===== config.mk =====
export PLATFORM = ihp-sg13g2
export DESIGN_NAME = mem_access_unit
export DESIGN_NICKNAME = d
export VERILOG_FILES = /design/src/rtl/mau_pkg.sv /design/src/rtl/mau_lane_align.sv /design/src/rtl/mem_access_unit.sv
export SDC_FILE = /design/constraint.sdc
export NUM_CORES = 1
export LEC_CHECK = 0
export BUFFER_PORTS_ARGS = -buffer_cell sg13g2_buf_2
export CAP_MARGIN = 20
export CELL_PAD_IN_SITES_DETAIL_PLACEMENT = 1
export CELL_PAD_IN_SITES_GLOBAL_PLACEMENT = 1
export CORE_MARGIN = 25
export CORE_UTILIZATION = 39
export DETAILED_ROUTE_END_ITERATION = 10
export PLACE_DENSITY = 0.77
export SLEW_MARGIN = 30
export SYNTH_ARGS = -nofsm -noshare
export SYNTH_HDL_FRONTEND = slang
export SYNTH_SLANG_ARGS = --single-unit
export TNS_END_PERCENT = 5

===== constraint.sdc =====
create_clock -name clk -period 2.4 [get_ports clk]
set_input_delay 0.48 -clock clk [delete_from_list [all_inputs] [get_ports clk]]
set_output_delay 0.48 -clock clk [all_outputs]
set_load 0.01 [all_outputs]

===== src/rtl/mau_pkg.sv =====
// Shared encodings for the memory access unit: funct3 values, FSM states,
// error codes and the op-legality helpers used when an op is accepted.
package mau_pkg;

  localparam logic [2:0] F3Byte  = 3'b000;
  localparam logic [2:0] F3Half  = 3'b001;
  localparam logic [2:0] F3Word  = 3'b010;
  localparam logic [2:0] F3ByteU = 3'b100;
  localparam logic [2:0] F3HalfU = 3'b101;

  localparam logic [1:0] ErrMisaligned = 2'b01;
  localparam logic [1:0] ErrIllegal    = 2'b10;
  localparam logic [1:0] ErrTimeout    = 2'b11;

  typedef enum logic [1:0] {
    StIdle = 2'b00,
    StBus  = 2'b01,
    StWb   = 2'b10
  } mau_state_e;

  // Unsigned widths only make sense for loads.
  function automatic logic f3_illegal(input logic [2:0] f3, input logic store);
    logic ill;
    case (f3)
      F3Byte, F3Half, F3Word: ill = 1'b0;
      F3ByteU, F3HalfU:       ill = store;
      default:                ill = 1'b1;
    endcase
    return ill;
  endfunction

  function automatic logic f3_misaligned(input logic [2:0] f3, input logic [1:0] addr_lo);
    logic mis;
    case (f3[1:0])
      2'b01:   mis = addr_lo[0];
      2'b10:   mis = (addr_lo != 2'b00);
      default: mis = 1'b0;
    endcase
    return mis;
  endfunction

endpackage


===== src/rtl/mau_lane_align.sv =====
// Combinational byte-lane logic: store lane enables and data replication,
// plus load lane extraction with sign or zero extension.
module mau_lane_align
  import mau_pkg::*;
(
  input  logic [2:0]  funct3_i,
  input  logic [1:0]  addr_lo_i,
  input  logic [31:0] wdata_i,
  input  logic [31:0] rdata_i,
  output logic [3:0]  be_o,
  output logic [31:0] wdata_o,
  output logic [31:0] load_data_o
);

  logic [7:0]  byte_sel;
  logic [15:0] half_sel;

  always_comb begin
    be_o        = 4'b0000;
    wdata_o     = wdata_i;
    load_data_o = rdata_i;
    byte_sel    = rdata_i[{addr_lo_i, 3'b000} +: 8];
    half_sel    = addr_lo_i[1] ? rdata_i[31:16] : rdata_i[15:0];

    case (funct3_i[1:0])
      2'b00: begin
        be_o    = 4'b0001 << addr_lo_i;
        wdata_o = {4{wdata_i[7:0]}};
      end
      2'b01: begin
        be_o    = 4'b0011 << {addr_lo_i[1], 1'b0};
        wdata_o = {2{wdata_i[15:0]}};
      end
      default: be_o = 4'b1111;
    endcase

    case (funct3_i)
      F3Byte:  load_data_o = {{24{byte_sel[7]}}, byte_sel};
      F3Half:  load_data_o = {{16{half_sel[15]}}, half_sel};
      F3ByteU: load_data_o = {24'h000000, byte_sel};
      F3HalfU: load_data_o = {16'h0000, half_sel};
      default: load_data_o = rdata_i;
    endcase
  end

endmodule


===== src/rtl/mem_access_unit.sv =====
// Load/store stage: accepts one RV32I memory op, runs a req/ack bus transfer
// with timeout, and writes aligned load data to the register file's second port.
module mem_access_unit
  import mau_pkg::*;
#(
  parameter int unsigned TIMEOUT_CYCLES = 255
) (
  input  logic        clk,
  input  logic        reset,
  input  logic        req_valid,
  output logic        req_ready,
  input  logic        req_store,
  input  logic [2:0]  req_funct3,
  input  logic [31:0] req_addr,
  input  logic [31:0] req_wdata,
  input  logic [4:0]  req_rd,
  output logic        mem_req,
  output logic        mem_we,
  output logic [3:0]  mem_be,
  output logic [31:0] mem_addr,
  output logic [31:0] mem_wdata,
  input  logic        mem_ack,
  input  logic [31:0] mem_rdata,
  output logic [4:0]  rdmau,
  output logic        rdmau_en,
  output logic [31:0] data_mau_in,
  output logic        pend_valid,
  output logic [4:0]  pend_rd,
  output logic        err_valid,
  output logic [1:0]  err_code,
  output logic [31:0] err_addr
);

  localparam int unsigned CntW = (TIMEOUT_CYCLES > 1) ? $clog2(TIMEOUT_CYCLES) : 1;
  localparam logic [CntW-1:0] CntLast = CntW'(TIMEOUT_CYCLES - 1);
  localparam bit TimeoutEn = (TIMEOUT_CYCLES != 0);

  mau_state_e state_q, state_d;
  logic            store_q, store_d;
  logic [2:0]      f3_q, f3_d;
  logic [31:0]     addr_q, addr_d;
  logic [31:0]     wdata_q, wdata_d;
  logic [4:0]      rd_q, rd_d;
  logic [CntW-1:0] cnt_q, cnt_d;
  logic [4:0]      rdmau_q, rdmau_d;
  logic            rdmau_en_q, rdmau_en_d;
  logic [31:0]     data_q, data_d;
  logic            err_valid_q, err_valid_d;
  logic [1:0]      err_code_q, err_code_d;
  logic [31:0]     err_addr_q, err_addr_d;

  logic [3:0]  be_al;
  logic [31:0] wdata_al;
  logic [31:0] load_al;
  logic        in_bus;

  mau_lane_align u_lane_align (
    .funct3_i    (f3_q),
    .addr_lo_i   (addr_q[1:0]),
    .wdata_i     (wdata_q),
    .rdata_i     (mem_rdata),
    .be_o        (be_al),
    .wdata_o     (wdata_al),
    .load_data_o (load_al)
  );

  always_comb begin
    state_d     = state_q;
    store_d     = store_q;
    f3_d        = f3_q;
    addr_d      = addr_q;
    wdata_d     = wdata_q;
    rd_d        = rd_q;
    cnt_d       = cnt_q;
    rdmau_d     = rdmau_q;
    rdmau_en_d  = 1'b0;
    data_d      = data_q;
    err_valid_d = 1'b0;
    err_code_d  = err_code_q;
    err_addr_d  = err_addr_q;

    unique case (state_q)
      StIdle: begin
        if (req_valid) begin
          store_d = req_store;
          f3_d    = req_funct3;
          addr_d  = req_addr;
          wdata_d = req_wdata;
          rd_d    = req_rd;
          cnt_d   = '0;
          if (f3_illegal(req_funct3, req_store)) begin
            err_valid_d = 1'b1;
            err_code_d  = ErrIllegal;
            err_addr_d  = req_addr;
          end else if (f3_misaligned(req_funct3, req_addr[1:0])) begin
            err_valid_d = 1'b1;
            err_code_d  = ErrMisaligned;
            err_addr_d  = req_addr;
          end else begin
            state_d = StBus;
          end
        end
      end
      StBus: begin
        // An ack in the expiring cycle still completes the transfer.
        if (mem_ack) begin
          if (store_q) begin
            state_d = StIdle;
          end else begin
            state_d = StWb;
            if (rd_q != 5'd0) begin
              rdmau_en_d = 1'b1;
              rdmau_d    = rd_q;
              data_d     = load_al;
            end
          end
        end else if (TimeoutEn && (cnt_q == CntLast)) begin
          state_d     = StIdle;
          err_valid_d = 1'b1;
          err_code_d  = ErrTimeout;
          err_addr_d  = addr_q;
        end else begin
          cnt_d = cnt_q + 1'b1;
        end
      end
      StWb:    state_d = StIdle;
      default: state_d = StIdle;
    endcase
  end

  always_ff @(posedge clk) begin
    if (reset) begin
      state_q     <= StIdle;
      store_q     <= 1'b0;
      f3_q        <= 3'b000;
      addr_q      <= 32'h0;
      wdata_q     <= 32'h0;
      rd_q        <= 5'd0;
      cnt_q       <= '0;
      rdmau_q     <= 5'd0;
      rdmau_en_q  <= 1'b0;
      data_q      <= 32'h0;
      err_valid_q <= 1'b0;
      err_code_q  <= 2'b00;
      err_addr_q  <= 32'h0;
    end else begin
      state_q     <= state_d;
      store_q     <= store_d;
      f3_q        <= f3_d;
      addr_q      <= addr_d;
      wdata_q     <= wdata_d;
      rd_q        <= rd_d;
      cnt_q       <= cnt_d;
      rdmau_q     <= rdmau_d;
      rdmau_en_q  <= rdmau_en_d;
      data_q      <= data_d;
      err_valid_q <= err_valid_d;
      err_code_q  <= err_code_d;
      err_addr_q  <= err_addr_d;
    end
  end

  // Bus outputs are forced to zero outside the transfer so idle/reset reads clean.
  assign in_bus      = (state_q == StBus);
  assign req_ready   = (state_q == StIdle) && !reset;
  assign mem_req     = in_bus;
  assign mem_we      = in_bus && store_q;
  assign mem_be      = in_bus ? be_al : 4'b0000;
  assign mem_addr    = in_bus ? {addr_q[31:2], 2'b00} : 32'h0;
  assign mem_wdata   = in_bus ? wdata_al : 32'h0;
  assign rdmau       = rdmau_q;
  assign rdmau_en    = rdmau_en_q;
  assign data_mau_in = data_q;
  assign pend_valid  = (in_bus || (state_q == StWb)) && !store_q && (rd_q != 5'd0);
  assign pend_rd     = pend_valid ? rd_q : 5'd0;
  assign err_valid   = err_valid_q;
  assign err_code    = err_code_q;
  assign err_addr    = err_addr_q;

endmodule


* After elaboration in Yosys (flattened, before gate mapping) *
Cells that the tools add are included.

word-level totals
  register bits after elaboration = 156
  bits in latches = 0
  memory bits (writable) = 0
  memory bits (read-only) = 0
  input bits = 109
  output and inout port bits = 150
  logic and storage cells = 108
  memories kept = 0

operators by class
  add/subtract/negate cells = 1
  $mul = 0
  div/mod/pow operators = 0
  order comparisons = 0
  equal/unequal tests = 21
  shift-type cells = 3
  multiplexer cells = 45
  bitwise gates (word level) = 3
  reductions and logical operators = 22

operator list
  cell                                            count
  2-to-1 mux 32 bit                               7
  one-hot mux 32 bit (2 select lines)             2
  one-hot mux 32 bit (4 select lines)             1
  variable part select 32 x 6 -> 8 bit            1
  2-to-1 mux 8 bit                                3
  2-to-1 mux 2 bit                                11
  2-to-1 mux 16 bit                               1
  one-hot mux 8 bit (2 select lines)              1
  == test 3 bit (second input constant)           4
  AND reduction 4 bit                             3
  2-to-1 mux 1 bit                                11
  != test 2 bit (second input constant)           5
  adder 8 x 1 -> 8 bit (second input constant)    1
  == test 8 bit (second input constant)           1
  one-hot mux 2 bit (2 select lines)              2
  one-hot mux 4 bit (2 select lines)              1
  == test 2 x 1 -> 1 bit (second input constant)  3
  == test 3 x 1 -> 1 bit (second input constant)  2
  logical NOT 3 bit                               2
  one-hot mux 1 bit (2 select lines)              3
  2-to-1 mux 5 bit                                1
  AND reduction 5 bit                             1
  nonzero test 5 bit                              1
  == test 2 bit (second input constant)           2
  other kinds (17)                                25

* Longest topological paths before layout *
Gate-level depths: netlist of the first run.

  depth in word-level cells = 12
  mapped depth = 8

* By module *
Synthesis of the first run repeated with hierarchy kept, for this count alone.

unflattened totals
  cell total of the unflattened synthesis = 1066
  area total of the unflattened synthesis = 16370.7 sq um

by module, submodules not included
  module           instances  cells each  area each (sq um)  sequential area each (sq um)
  mem_access_unit  1          872         14326.5            7642.3
  mau_lane_align   1          194         2044.2             0.0

* Least setup slack after synthesis of the first run *
No wires, ideal clock.

  path kind = input-to-output
  from = in reset
  to = out req_ready
  arrival = 0.998 ns
  required time = 1.920 ns
  slack = 0.922 ns
  cell stages on the path = 4
  cell sequence = buf_2 -> buf_1 -> buf_1 -> nor3_1

between the ends
  word-level cells in the longest chain between the ends = 2

ends and longest elaborated chain
  item               RTL line                RTL
  from (decl)        mem_access_unit.sv:9    input logic reset,
  logical NOT 1 bit  mem_access_unit.sv:165  assign req_ready = (state_q == StIdle) && !reset;
  logical AND 1 bit  mem_access_unit.sv:165
  to (decl)          mem_access_unit.sv:11   output logic req_ready,

No other way between the ends.

* Final worst setup path of the first run *
  from = reg state_q[1]
  to = out mem_addr[5]

between the ends
  word-level cells in the longest chain between the ends = 2

ends and longest elaborated chain
  item                    RTL line                RTL
  from (decl)             mem_access_unit.sv:38   mau_state_e state_q, state_d;
  from (signal assigned)  mem_access_unit.sv:133  state_q <= StIdle;
  from (signal assigned)  mem_access_unit.sv:147  state_q <= state_d;
  == test 2 x 1 -> 1 bit  mem_access_unit.sv:164  assign in_bus = (state_q == StBus);
  2-to-1 mux 32 bit       mem_access_unit.sv:169  assign mem_addr = in_bus ? {addr_q[31:2], 2'b00} : 32'h0;
  to (decl)               mem_access_unit.sv:20   output logic [31:0] mem_addr,

No other way between the ends.

==> impl_metrics.json, run 1 <==
{
  "num_tap_cells": 0,
  "slew_viol_final": 0,
  "worstHoldPathCells": 3,
  "period_share": 0.8545,
  "synth_area_per_cell_sq_um": 15.23,
  "gp_congestion": 0.5565,
  "wirelength_microns": 44100,
  "drtIter0Drc": 398,
  "antenna_found_initial": 0,
  "p_leak_nw": 1186,
  "setup_slack_ns": 0.3492,
  "fp.dieH_microns": 252.3,
  "grt_usage": 0.09014,
  "viasPerCell": 5.449,
  "synth_warnings": 1,
  "violations": "max-fanout violations",
  "outcome": "complete, but fails checks",
  "cts_root_buf": "buf_8",
  "syn_area_sq_um": 15960,
  "cts.sinks": 156,
  "min_period_ns": 2.051,
  "power_frac_seq": 0.515,
  "cts_setup_buffers": 0,
  "hpwl_microns": 36280,
  "die-area_sq_um": 63660,
  "netlist-cell-type-count": 34,
  "final-setup-viol-count": 0,
  "reg2reg_slack_ns": 0.77,
  "wl_metal2_microns": 23690,
  "timing.setup.tns_ns": 0,
  "row_count": 53,
  "finalPower_w": 0.007253,
  "p_int_w": 0.005919,
  "combPwrFrac": 0.088,
  "synth.top_cell.area_share": 0.4788,
  "hold_viol_final": 0,
  "worst_pin_slew_ns": 0.3892,
  "switchingPower_w": 0.001333,
  "r2r_start": "state_q[1]$_SDFFE_PP0P_",
  "holdPathEnd": "wdata_q[10]$_SDFFE_PP0P_",
  "post_route_cells_drive_above_1_share": 0.2038,
  "synthToLayoutAreaGrowth_pct": 30.67,
  "htree_levels": 5,
  "fmax_mhz": 487.6,
  "hold_start": "req_wdata[10]",
  "ir_worst_vdd_v": 0.007058,
  "port_buffers": 256,
  "crit_path_end_kind": "output pin",
  "synth_area_leaders": "dfrbpq_1 (48%), nand2_1 (13%), a21oi_1 (8.3%)",
  "antenna_left": 0,
  "fin_hold_ws_ns": 0.2846,
  "core_sq_um": 40390,
  "cts_buffer_depth": 3,
  "ios": 259,
  "r2r_cells": 8,
  "drc_errors": 0,
  "final_cell_count_no_fill": 1536,
  "ys_seq_elements": 156,
  "synth_area_leader_cell": "dfrbpq_1",
  "swShare": 0.1838,
  "hp-class": "in -> reg",
  "cts.reportedPaths.clkPinSlew_ns": 0.03,
  "drt-pass1-iter-count": 4,
  "overflow": 0,
  "nNetsFinal": 1643,
  "floorplan.initialDensity": 0.3952,
  "rsz0062_at_grt": "false",
  "route.metal3.wl_microns": 19850,
  "power_density_nw_per_um2": 347.7,
  "r2r-end": "err_addr[10]$_SDFFE_PP0P_",
  "dp.cells": 1483,
  "timing.slew.headroom": 0.8448,
  "num_vias": 8369,
  "synth_ff_type": "dfrbpq_1",
  "cts_tree": "built",
  "fin_skew_ns": 0.005159,
  "wl_per_cell_microns": 28.71,
  "drv_fanout": 1,
  "grt_pass1_wl_microns": 66980,
  "ctsHoldBuffers": 0,
  "crit_path_start": "state_q[1]$_SDFFE_PP0P_",
  "synth_commonest_cells": "nand2_1 (292), dfrbpq_1 (156), a21oi_1 (146)",
  "worstSetupPathType": "reg -> out",
  "cts_buffers": 49,
  "maxCapViolCount": 0,
  "dp_slack_ns": 0.5730,
  "cp.arrival_ns": 1.57,
  "syn_inst": 1048,
  "num_antenna_cells": 0,
  "yosysMostFrequentCell": "nand2_1",
  "p_clk_frac": 0.398,
  "wl_metal4_microns": 558,
  "die_x_microns": 252.3,
  "ys_seq_area_frac": 0.4788,
  "grt_max_degree": 17,
  "grt_pass1_vias": 9321,
  "ctsResizeCount": 0,
  "clkLatencyLatePin_ns": 0.37,
  "critPathLaunchType": "flop",
  "worstPathMaxFanout": 8,
  "crit_required_ns": 1.92
}
sequential cells by signal (all words and copies together) (netlist names):
signal       cells
addr_q          32
data_mau_in     32
err_addr        32
wdata_q         32
cnt_q            8
rd_q             5
rdmau            5
f3_q             3
err_code         2
state_q          2
err_valid        1
rdmau_en         1
store_q          1
placed cells by master (no fill, tap or decap), drive strengths merged, types with 3 or more instances in the layout:
| cell type | netlist | final |
|---|---|---|
| dfrbpq | 156 | 156 |
| nor3 | 10 | 10 |
| nand3 | 19 | 19 |
| or4 | 16 | 16 |
| mux2 | 54 | 54 |
| nand4 | 4 | 4 |
| and3 | 3 | 3 |
| o21ai | 27 | 27 |
| nor2 | 12 | 12 |
| a22oi | 10 | 10 |
| buf | 97 | 425 |
| nor4 | 6 | 6 |
| a221oi | 27 | 27 |
| tiehi | 1 | 156 |
| a21oi | 146 | 146 |
| xnor2 | 3 | 3 |
| nor2b | 60 | 60 |
| nand2b | 4 | 4 |
| a21o | 10 | 10 |
| nand2 | 294 | 294 |
| inv | 59 | 63 |
| and2 | 20 | 20 |
critical path, stage by stage (launching register included):
cell	delay, ns
dfrbpq_1	0.23
nand2b_1	0.19
inv_2	0.09
buf_1	0.18
buf_1	0.22
nand2_1	0.14
inv_1	0.05
buf_2	0.09
routing by layer:
metal,vias up,GRT usage,share of wire
Metal3,88,0.1454,0.45
Metal4,0,0.001266,0.013
Metal2,3857,0.2215,0.54
Metal1,4424,-,-
Metal5,-,0,0
layout make-up:
class,count,area (sq um)
inverters,59,323.0
multi-input cells,734,7022
fillers,2862,19530
repair buffers,376,3199
tie cells,158,1147
clock buffers,49,1504
flip-flops and latches,156,7642
clock inverters,4,21.77
power groups by stage:
stage	clock, W	combinational [W]	sequential [W]
2_1_floorplan	0	0.000402	0.00375
3_3_place_gp	0	0.000621	0.00376
3_5_place_dp	0	0.000634	0.00376
4_1_cts	0.00292	0.000637	0.00373
5_1_grt	0.00306	0.000712	0.00374
6_report	0.00289	0.000636	0.00373
worst max-delay path by stage:
stage / endpoint / depth (start not counted) / slack (ns)
5_1_grt: mem_addr[5] / 7 / 0.14
3_5_place_dp: err_addr[18]$_SDFFE_PP0P_ / 7 / 0.57
4_1_cts: mem_addr[5] / 7 / 0.29
3_3_place_gp: err_addr[21]$_SDFFE_PP0P_ / 7 / 0.59
2_1_floorplan: req_ready / 4 / 0.92
6_report: mem_addr[5] / 7 / 0.35
per-stage QoR:
stage / instance area (sq um) / utilization
after global routing: 20860 / 0.5164
after CTS: 20860 / 0.5164
after floorplan: 17100 / -
after detailed placement: 19330 / 0.4787
after global placement: 19330 / 0.4787
final: 20860 / 0.5164
kinds of logic (layout without fill, tap and decap cells):
family	count (synthesis)	count (layout)	synth area share
flops	156	156	0.4788
other cells	2	158	0.0009093
buf+inv	156	488	0.08047
simple gates	455	455	0.2334
xor+xnor	3	3	0.002728
compound gates	220	220	0.1376
mux	56	56	0.06615
Note: power is estimated with default switching activity, not from simulation.
==> run 2, diff against run 1 <==
Settings changed: CTS_BUF_LIST set to sg13g2_buf_16.
==> run 2 against run 1 <==
  * The flow still finishes with violations (max-fanout violations)
  * Sequential share of layout area shrank 1.2 points
  * Clock skew decreased by 0.00076 ns
  * Critical path depth decreased by 1
  * Utilization up 1.8 points
  * Total power grew 16%
  * Cell count unchanged
  * Register-to-register slack barely moved
  * Count of clock-buffer cells in the layout did not move
  * First-iteration DRC count fell by 2.0%
==> impl_metrics.json, run 2 (synthesis gave the netlist of run 1 again) <==
{
  "die-area_sq_um": 63660,
  "synthToLayoutAreaGrowth_pct": 35.17,
  "drc_errors": 0,
  "slew_viol_final": 0,
  "r2r_start": "state_q[1]$_SDFFE_PP0P_",
  "drv_fanout": 1,
  "cp.arrival_ns": 1.48,
  "cts_buffers": 49,
  "timing.slew.headroom": 0.8504,
  "crit_end": "mem_be[0]",
  "post_route_cells_drive_above_1_share": 0.2038,
  "rsz0062_at_grt": "false",
  "crit_path_end_kind": "output pin",
  "multi_input_area_sq_um": 7022,
  "grt_usage": 0.09122,
  "slowest_stage": "dfrbpq_1",
  "critPathLaunchType": "flop",
  "hold_viol_final": 0,
  "grt_pass1_wl_microns": 67900,
  "setup_slack_ns": 0.4407,
  "ctsHoldBuffers": 0,
  "fillers": 2797,
  "wirelength_microns": 44750,
  "crit_required_ns": 1.92,
  "hp-class": "reg -> reg",
  "num_tap_cells": 0,
  "htree_levels": 5,
  "cts_root_buf": "buf_16",
  "p_leak_nw": 1165,
  "ctsResizeCount": 0,
  "path_cells": "nand2b_1 -> buf_1 -> buf_1 -> buf_1 -> nor2_1 -> buf_2",
  "overflow": 0,
  "drtIter0Drc": 390,
  "ios": 259,
  "cts_buffer_depth": 3,
  "place_area_sq_um": 19330,
  "grt_max_degree": 17,
  "port_buffers": 256,
  "final_cell_mix": "nand2_1 (292), buf_2 (259), dfrbpq_1 (156), tiehi (156), a21oi_1 (146)",
  "mostFrequentLayoutCell": "nand2_1",
  "floorplan.initialDensity": 0.3952,
  "cts_setup_buffers": 0,
  "final_core_util": 0.5342,
  "cts.sinks": 156,
  "num_vias": 8425,
  "crit_cells": 6,
  "viasPerCell": 5.485,
  "r2r_cells": 8,
  "fmax_mhz": 510.4,
  "antenna_left": 0,
  "nNetsFinal": 1643,
  "cts_tree": "built",
  "worstSetupPathType": "reg -> out",
  "path_common_cell": "buf_1",
  "wl_per_cell_microns": 29.13,
  "gp_congestion": 0.5565,
  "cts.reportedPaths.clkPinSlew_ns": 0.02,
  "route.metal3.wl_microns": 19940,
  "timing.setup.tns_ns": 0,
  "maxCapViolCount": 0,
  "drt-pass1-iter-count": 4,
  "fin_skew_ns": 0.004404,
  "fin_area_sq_um": 21580,
  "min_period_ns": 1.959,
  "r2r-end": "err_addr[10]$_SDFFE_PP0P_",
  "cp_top_family": "buffers and inverters",
  "seq_area_sq_um": 7642,
  "wl_metal2_microns": 23890,
  "power_density_nw_per_um2": 389.5,
  "violations": "max-fanout violations",
  "grt_pass1_vias": 9365,
  "worst_pin_slew_ns": 0.3752,
  "wl_metal4_microns": 926,
  "num_antenna_cells": 0,
  "dp_slack_ns": 0.5730,
  "final-setup-viol-count": 0,
  "period_share": 0.8164,
  "fin_hold_ws_ns": 0.2922,
  "fp.dieH_microns": 252.3,
  "max_stage_delay_ns": 0.25,
  "ir_worst_vdd_v": 0.02839,
  "reg2reg_slack_ns": 0.78,
  "core_sq_um": 40390,
  "hpwl_microns": 36280,
  "clkLatencyLatePin_ns": 0.28,
  "worstPathMaxFanout": 8,
  "outcome": "complete, but fails checks",
  "worst-path-buf-inv": 4,
  "crit_path_start": "state_q[1]$_SDFFE_PP0P_",
  "die_x_microns": 252.3,
  "antenna_found_initial": 0,
  "row_count": 53
}
run 2: metal layers:
layer / track usage / share of wire / vias up
Metal5: 0 / 0 / -
Metal4: 0.001532 / 0.021 / 0
Metal3: 0.1457 / 0.45 / 88
Metal2: 0.2259 / 0.53 / 3904
Metal1: - / - / 4433
run 2: layout make-up:
class	count	share of cell area
repair buffers	376	0.1483
flip-flops and latches	156	0.3542
inverters	59	0.01497
multi-input cells	734	0.3254
tie cells	158	0.05315
clock inverters	4	0.001009
clock buffers	49	0.1030
run 2: how the worst min path moves through the flow:
stage | start | end | slack [ns] | cells after the start
floorplan | addr_q[10]$_SDFFE_PP0P_ | addr_q[10]$_SDFFE_PP0P_ | 0.28 | 2
global placement | addr_q[4]$_SDFFE_PP0P_ | addr_q[4]$_SDFFE_PP0P_ | 0.29 | 2
detailed placement | addr_q[9]$_SDFFE_PP0P_ | addr_q[9]$_SDFFE_PP0P_ | 0.29 | 2
CTS | addr_q[9]$_SDFFE_PP0P_ | addr_q[9]$_SDFFE_PP0P_ | 0.30 | 2
global route | addr_q[9]$_SDFFE_PP0P_ | addr_q[9]$_SDFFE_PP0P_ | 0.31 | 2
finish | addr_q[9]$_SDFFE_PP0P_ | addr_q[9]$_SDFFE_PP0P_ | 0.29 | 2
run 2: worst reg2reg max path, delay by kind of cell, from the launching register on:
kind	cells	stage delay, ns
buffers and inverters	4	0.76
DFF	1	0.25
AOI/OAI and AO/OA	1	0.11
and+or+nand+nor	2	0.26
muxes	1	0.12
run 2: per-stage QoR:
| stage | total power (W) | cells |
|---|---|---|
| 2_1_floorplan | 0.004152 | 1204 |
| 3_3_place_gp | 0.004380 | 1483 |
| 3_5_place_dp | 0.004396 | 1483 |
| 4_1_cts | 0.008448 | 1536 |
| 5_1_grt | 0.008657 | 1536 |
| 6_report | 0.008405 | 1536 |
run 2: power breakdown:
| part | internal, W | switching (W) |
|---|---|---|
| sequential | 0.00368 | 0.0000543 |
| clock | 0.00296 | 0.00107 |
| combinational | 0.000260 | 0.000377 |
| total | 0.00690 | 0.00150 |
==> run 3, diff against run 2 <==
Clock period 2.4 ns to 1.99 ns, I/O delays scaled along.
==> run 3 against run 2 <==
  * The flow still finishes with violations (max-fanout violations)
  * Sequential share of layout area is 0.077 points lower
  * Clock skew is 0.0034 ns higher
  * Worst setup slack worse by 0.28 ns
  * Utilization is 0.12 points higher
  * Cell count is 0.33% higher
  * Sequential power is 21% higher
  * Critical path depth is 1 higher
  * Register-to-register slack worse by 0.34 ns
  * Combinational power is 21% higher
  * Die area stayed put
  * Via count is 0.37% higher
==> impl_metrics.json, run 3 (synthesis gave the netlist of run 1 again) <==
{
  "final_cell_mix": "nand2_1 (292), buf_2 (265), dfrbpq_1 (156), tiehi (156), a21oi_1 (146)",
  "rsz0062_at_grt": "false",
  "drv_fanout": 1,
  "combPwrFrac": 0.076,
  "outcome": "complete, but fails checks",
  "overflow": 0,
  "reg2reg_slack_ns": 0.44,
  "max_stage_delay_ns": 0.24,
  "fin_hold_ws_ns": 0.2871,
  "fp.dieH_microns": 252.3,
  "critPathLaunchType": "flop",
  "clkLatencyLatePin_ns": 0.29,
  "power_density_nw_per_um2": 469.6,
  "wirelength_microns": 44950,
  "die-area_sq_um": 63660,
  "port_buffers": 256,
  "floorplan.initialDensity": 0.3952,
  "grt_usage": 0.09156,
  "slew_viol_final": 0,
  "grt_max_degree": 17,
  "hp-class": "in -> reg",
  "fillers": 2812,
  "worst_pin_slew_ns": 0.3899,
  "worstPathMaxFanout": 8,
  "cts_root_buf": "buf_16",
  "drt-pass1-iter-count": 4,
  "path_common_cell": "buf_2",
  "timing.setup.tns_ns": 0,
  "num_vias": 8456,
  "cts_buffers": 49,
  "hpwl_microns": 36300,
  "num_tap_cells": 0,
  "mostFrequentLayoutCell": "nand2_1",
  "p_int_w": 0.008329,
  "die_x_microns": 252.3,
  "viasPerCell": 5.487,
  "swShare": 0.1797,
  "cts.sinks": 156,
  "core_sq_um": 40390,
  "crit_path_end_kind": "output pin",
  "path_cells": "nand2b_1 -> buf_2 -> buf_1 -> buf_2 -> buf_1 -> a21oi_1 -> buf_2",
  "p_clk_frac": 0.480,
  "power_frac_seq": 0.444,
  "fin_skew_ns": 0.007801,
  "min_period_ns": 1.832,
  "cts_tree": "built",
  "hold_viol_final": 0,
  "violations": "max-fanout violations",
  "ir_worst_vdd_v": 0.01626,
  "num_antenna_cells": 0,
  "cp.arrival_ns": 1.43,
  "cts.reportedPaths.clkPinSlew_ns": 0.02,
  "grt_pass1_wl_microns": 68260,
  "grt_pass1_vias": 9236,
  "cp_top_family": "buffers and inverters",
  "synthToLayoutAreaGrowth_pct": 35.46,
  "switchingPower_w": 0.001825,
  "post_route_cells_drive_above_1_share": 0.2070,
  "slowest_stage": "dfrbpq_1",
  "antenna_left": 0,
  "worst-path-buf-inv": 5,
  "gp_congestion": 0.5531,
  "antenna_found_initial": 0,
  "maxCapViolCount": 0,
  "ctsHoldBuffers": 0,
  "timing.slew.headroom": 0.8445,
  "drc_errors": 0,
  "final-setup-viol-count": 0,
  "htree_levels": 5,
  "cts_buffer_depth": 3,
  "ios": 259,
  "wl_per_cell_microns": 29.17,
  "worstSetupPathType": "reg -> out",
  "crit_required_ns": 1.59,
  "fmax_mhz": 545.8,
  "row_count": 53,
  "drtIter0Drc": 410,
  "nNetsFinal": 1648,
  "p_leak_nw": 1157,
  "period_share": 0.9207
}
run 3: worst paths after layout:
path | from | endpoint | cells past startpoint
worst min-delay path | req_wdata[28] | wdata_q[28]$_SDFFE_PP0P_ | 3
worst max register to register | f3_q[0]$_SDFFE_PP0P_ | data_mau_in[0]$_SDFFE_PP0P_ | 6
worst min register to register | addr_q[8]$_SDFFE_PP0P_ | addr_q[8]$_SDFFE_PP0P_ | 2
worst max-delay path | state_q[0]$_SDFFE_PP0P_ | mem_wdata[29] | 7
run 3: area by class of cell:
class / instances / area [sq um] / share of cell area
Clock inverter: 4 / 21.77 / 0.001007
Multi-Input combinational cell: 734 / 7022 / 0.3247
Sequential cell: 156 / 7642 / 0.3534
Tie cell: 158 / 1147 / 0.05303
Clock buffer: 49 / 2223 / 0.1028
Inverter: 59 / 323.0 / 0.01494
Timing Repair Buffer: 381 / 3246 / 0.1501
run 3: power by group through the flow:
stage / clock network, W / registers (W) / logic [W]
floorplan: 0 / 0.00452 / 0.000484
global placement: 0 / 0.00453 / 0.000753
detailed placement: 0 / 0.00454 / 0.000769
CTS: 0.00492 / 0.00451 / 0.000776
global route: 0.00509 / 0.00452 / 0.000864
finish: 0.00487 / 0.00451 / 0.000775
run 3: metal layers:
metal	GRT usage	share of wire	wire length, microns	vias up
Metal5	0	0	0	-
Metal4	0.0007993	0.017	751	0
Metal3	0.1491	0.44	19980	109
Metal2	0.2238	0.54	24230	3914
Metal1	-	-	-	4433
run 3: tightest hold or removal path: stages:
cell and delay (ns):
buf_2 0.06, nand2_1 0.03, a21oi_1 0.05
run 3: stage by stage:
stage | cells | instance area [sq um] | utilization | power (W) | setup slack [ns]
detailed placement | 1487 | 19370 | 0.4795 | 0.005305 | 0.3020
global route | 1541 | 21620 | 0.5354 | 0.01047 | 0.001540
global placement | 1487 | 19370 | 0.4795 | 0.005286 | 0.3708
CTS | 1541 | 21620 | 0.5353 | 0.01021 | 0.09172
finish | 1541 | 21620 | 0.5354 | 0.01016 | 0.1579
floorplan | 1204 | 17100 | - | 0.005007 | 0.6762
run 3: what timing repair did:
item                                    CTS  global route
resized for setup                         0             2
setup buffers                             1             0
endpoints found under the setup margin    9             9
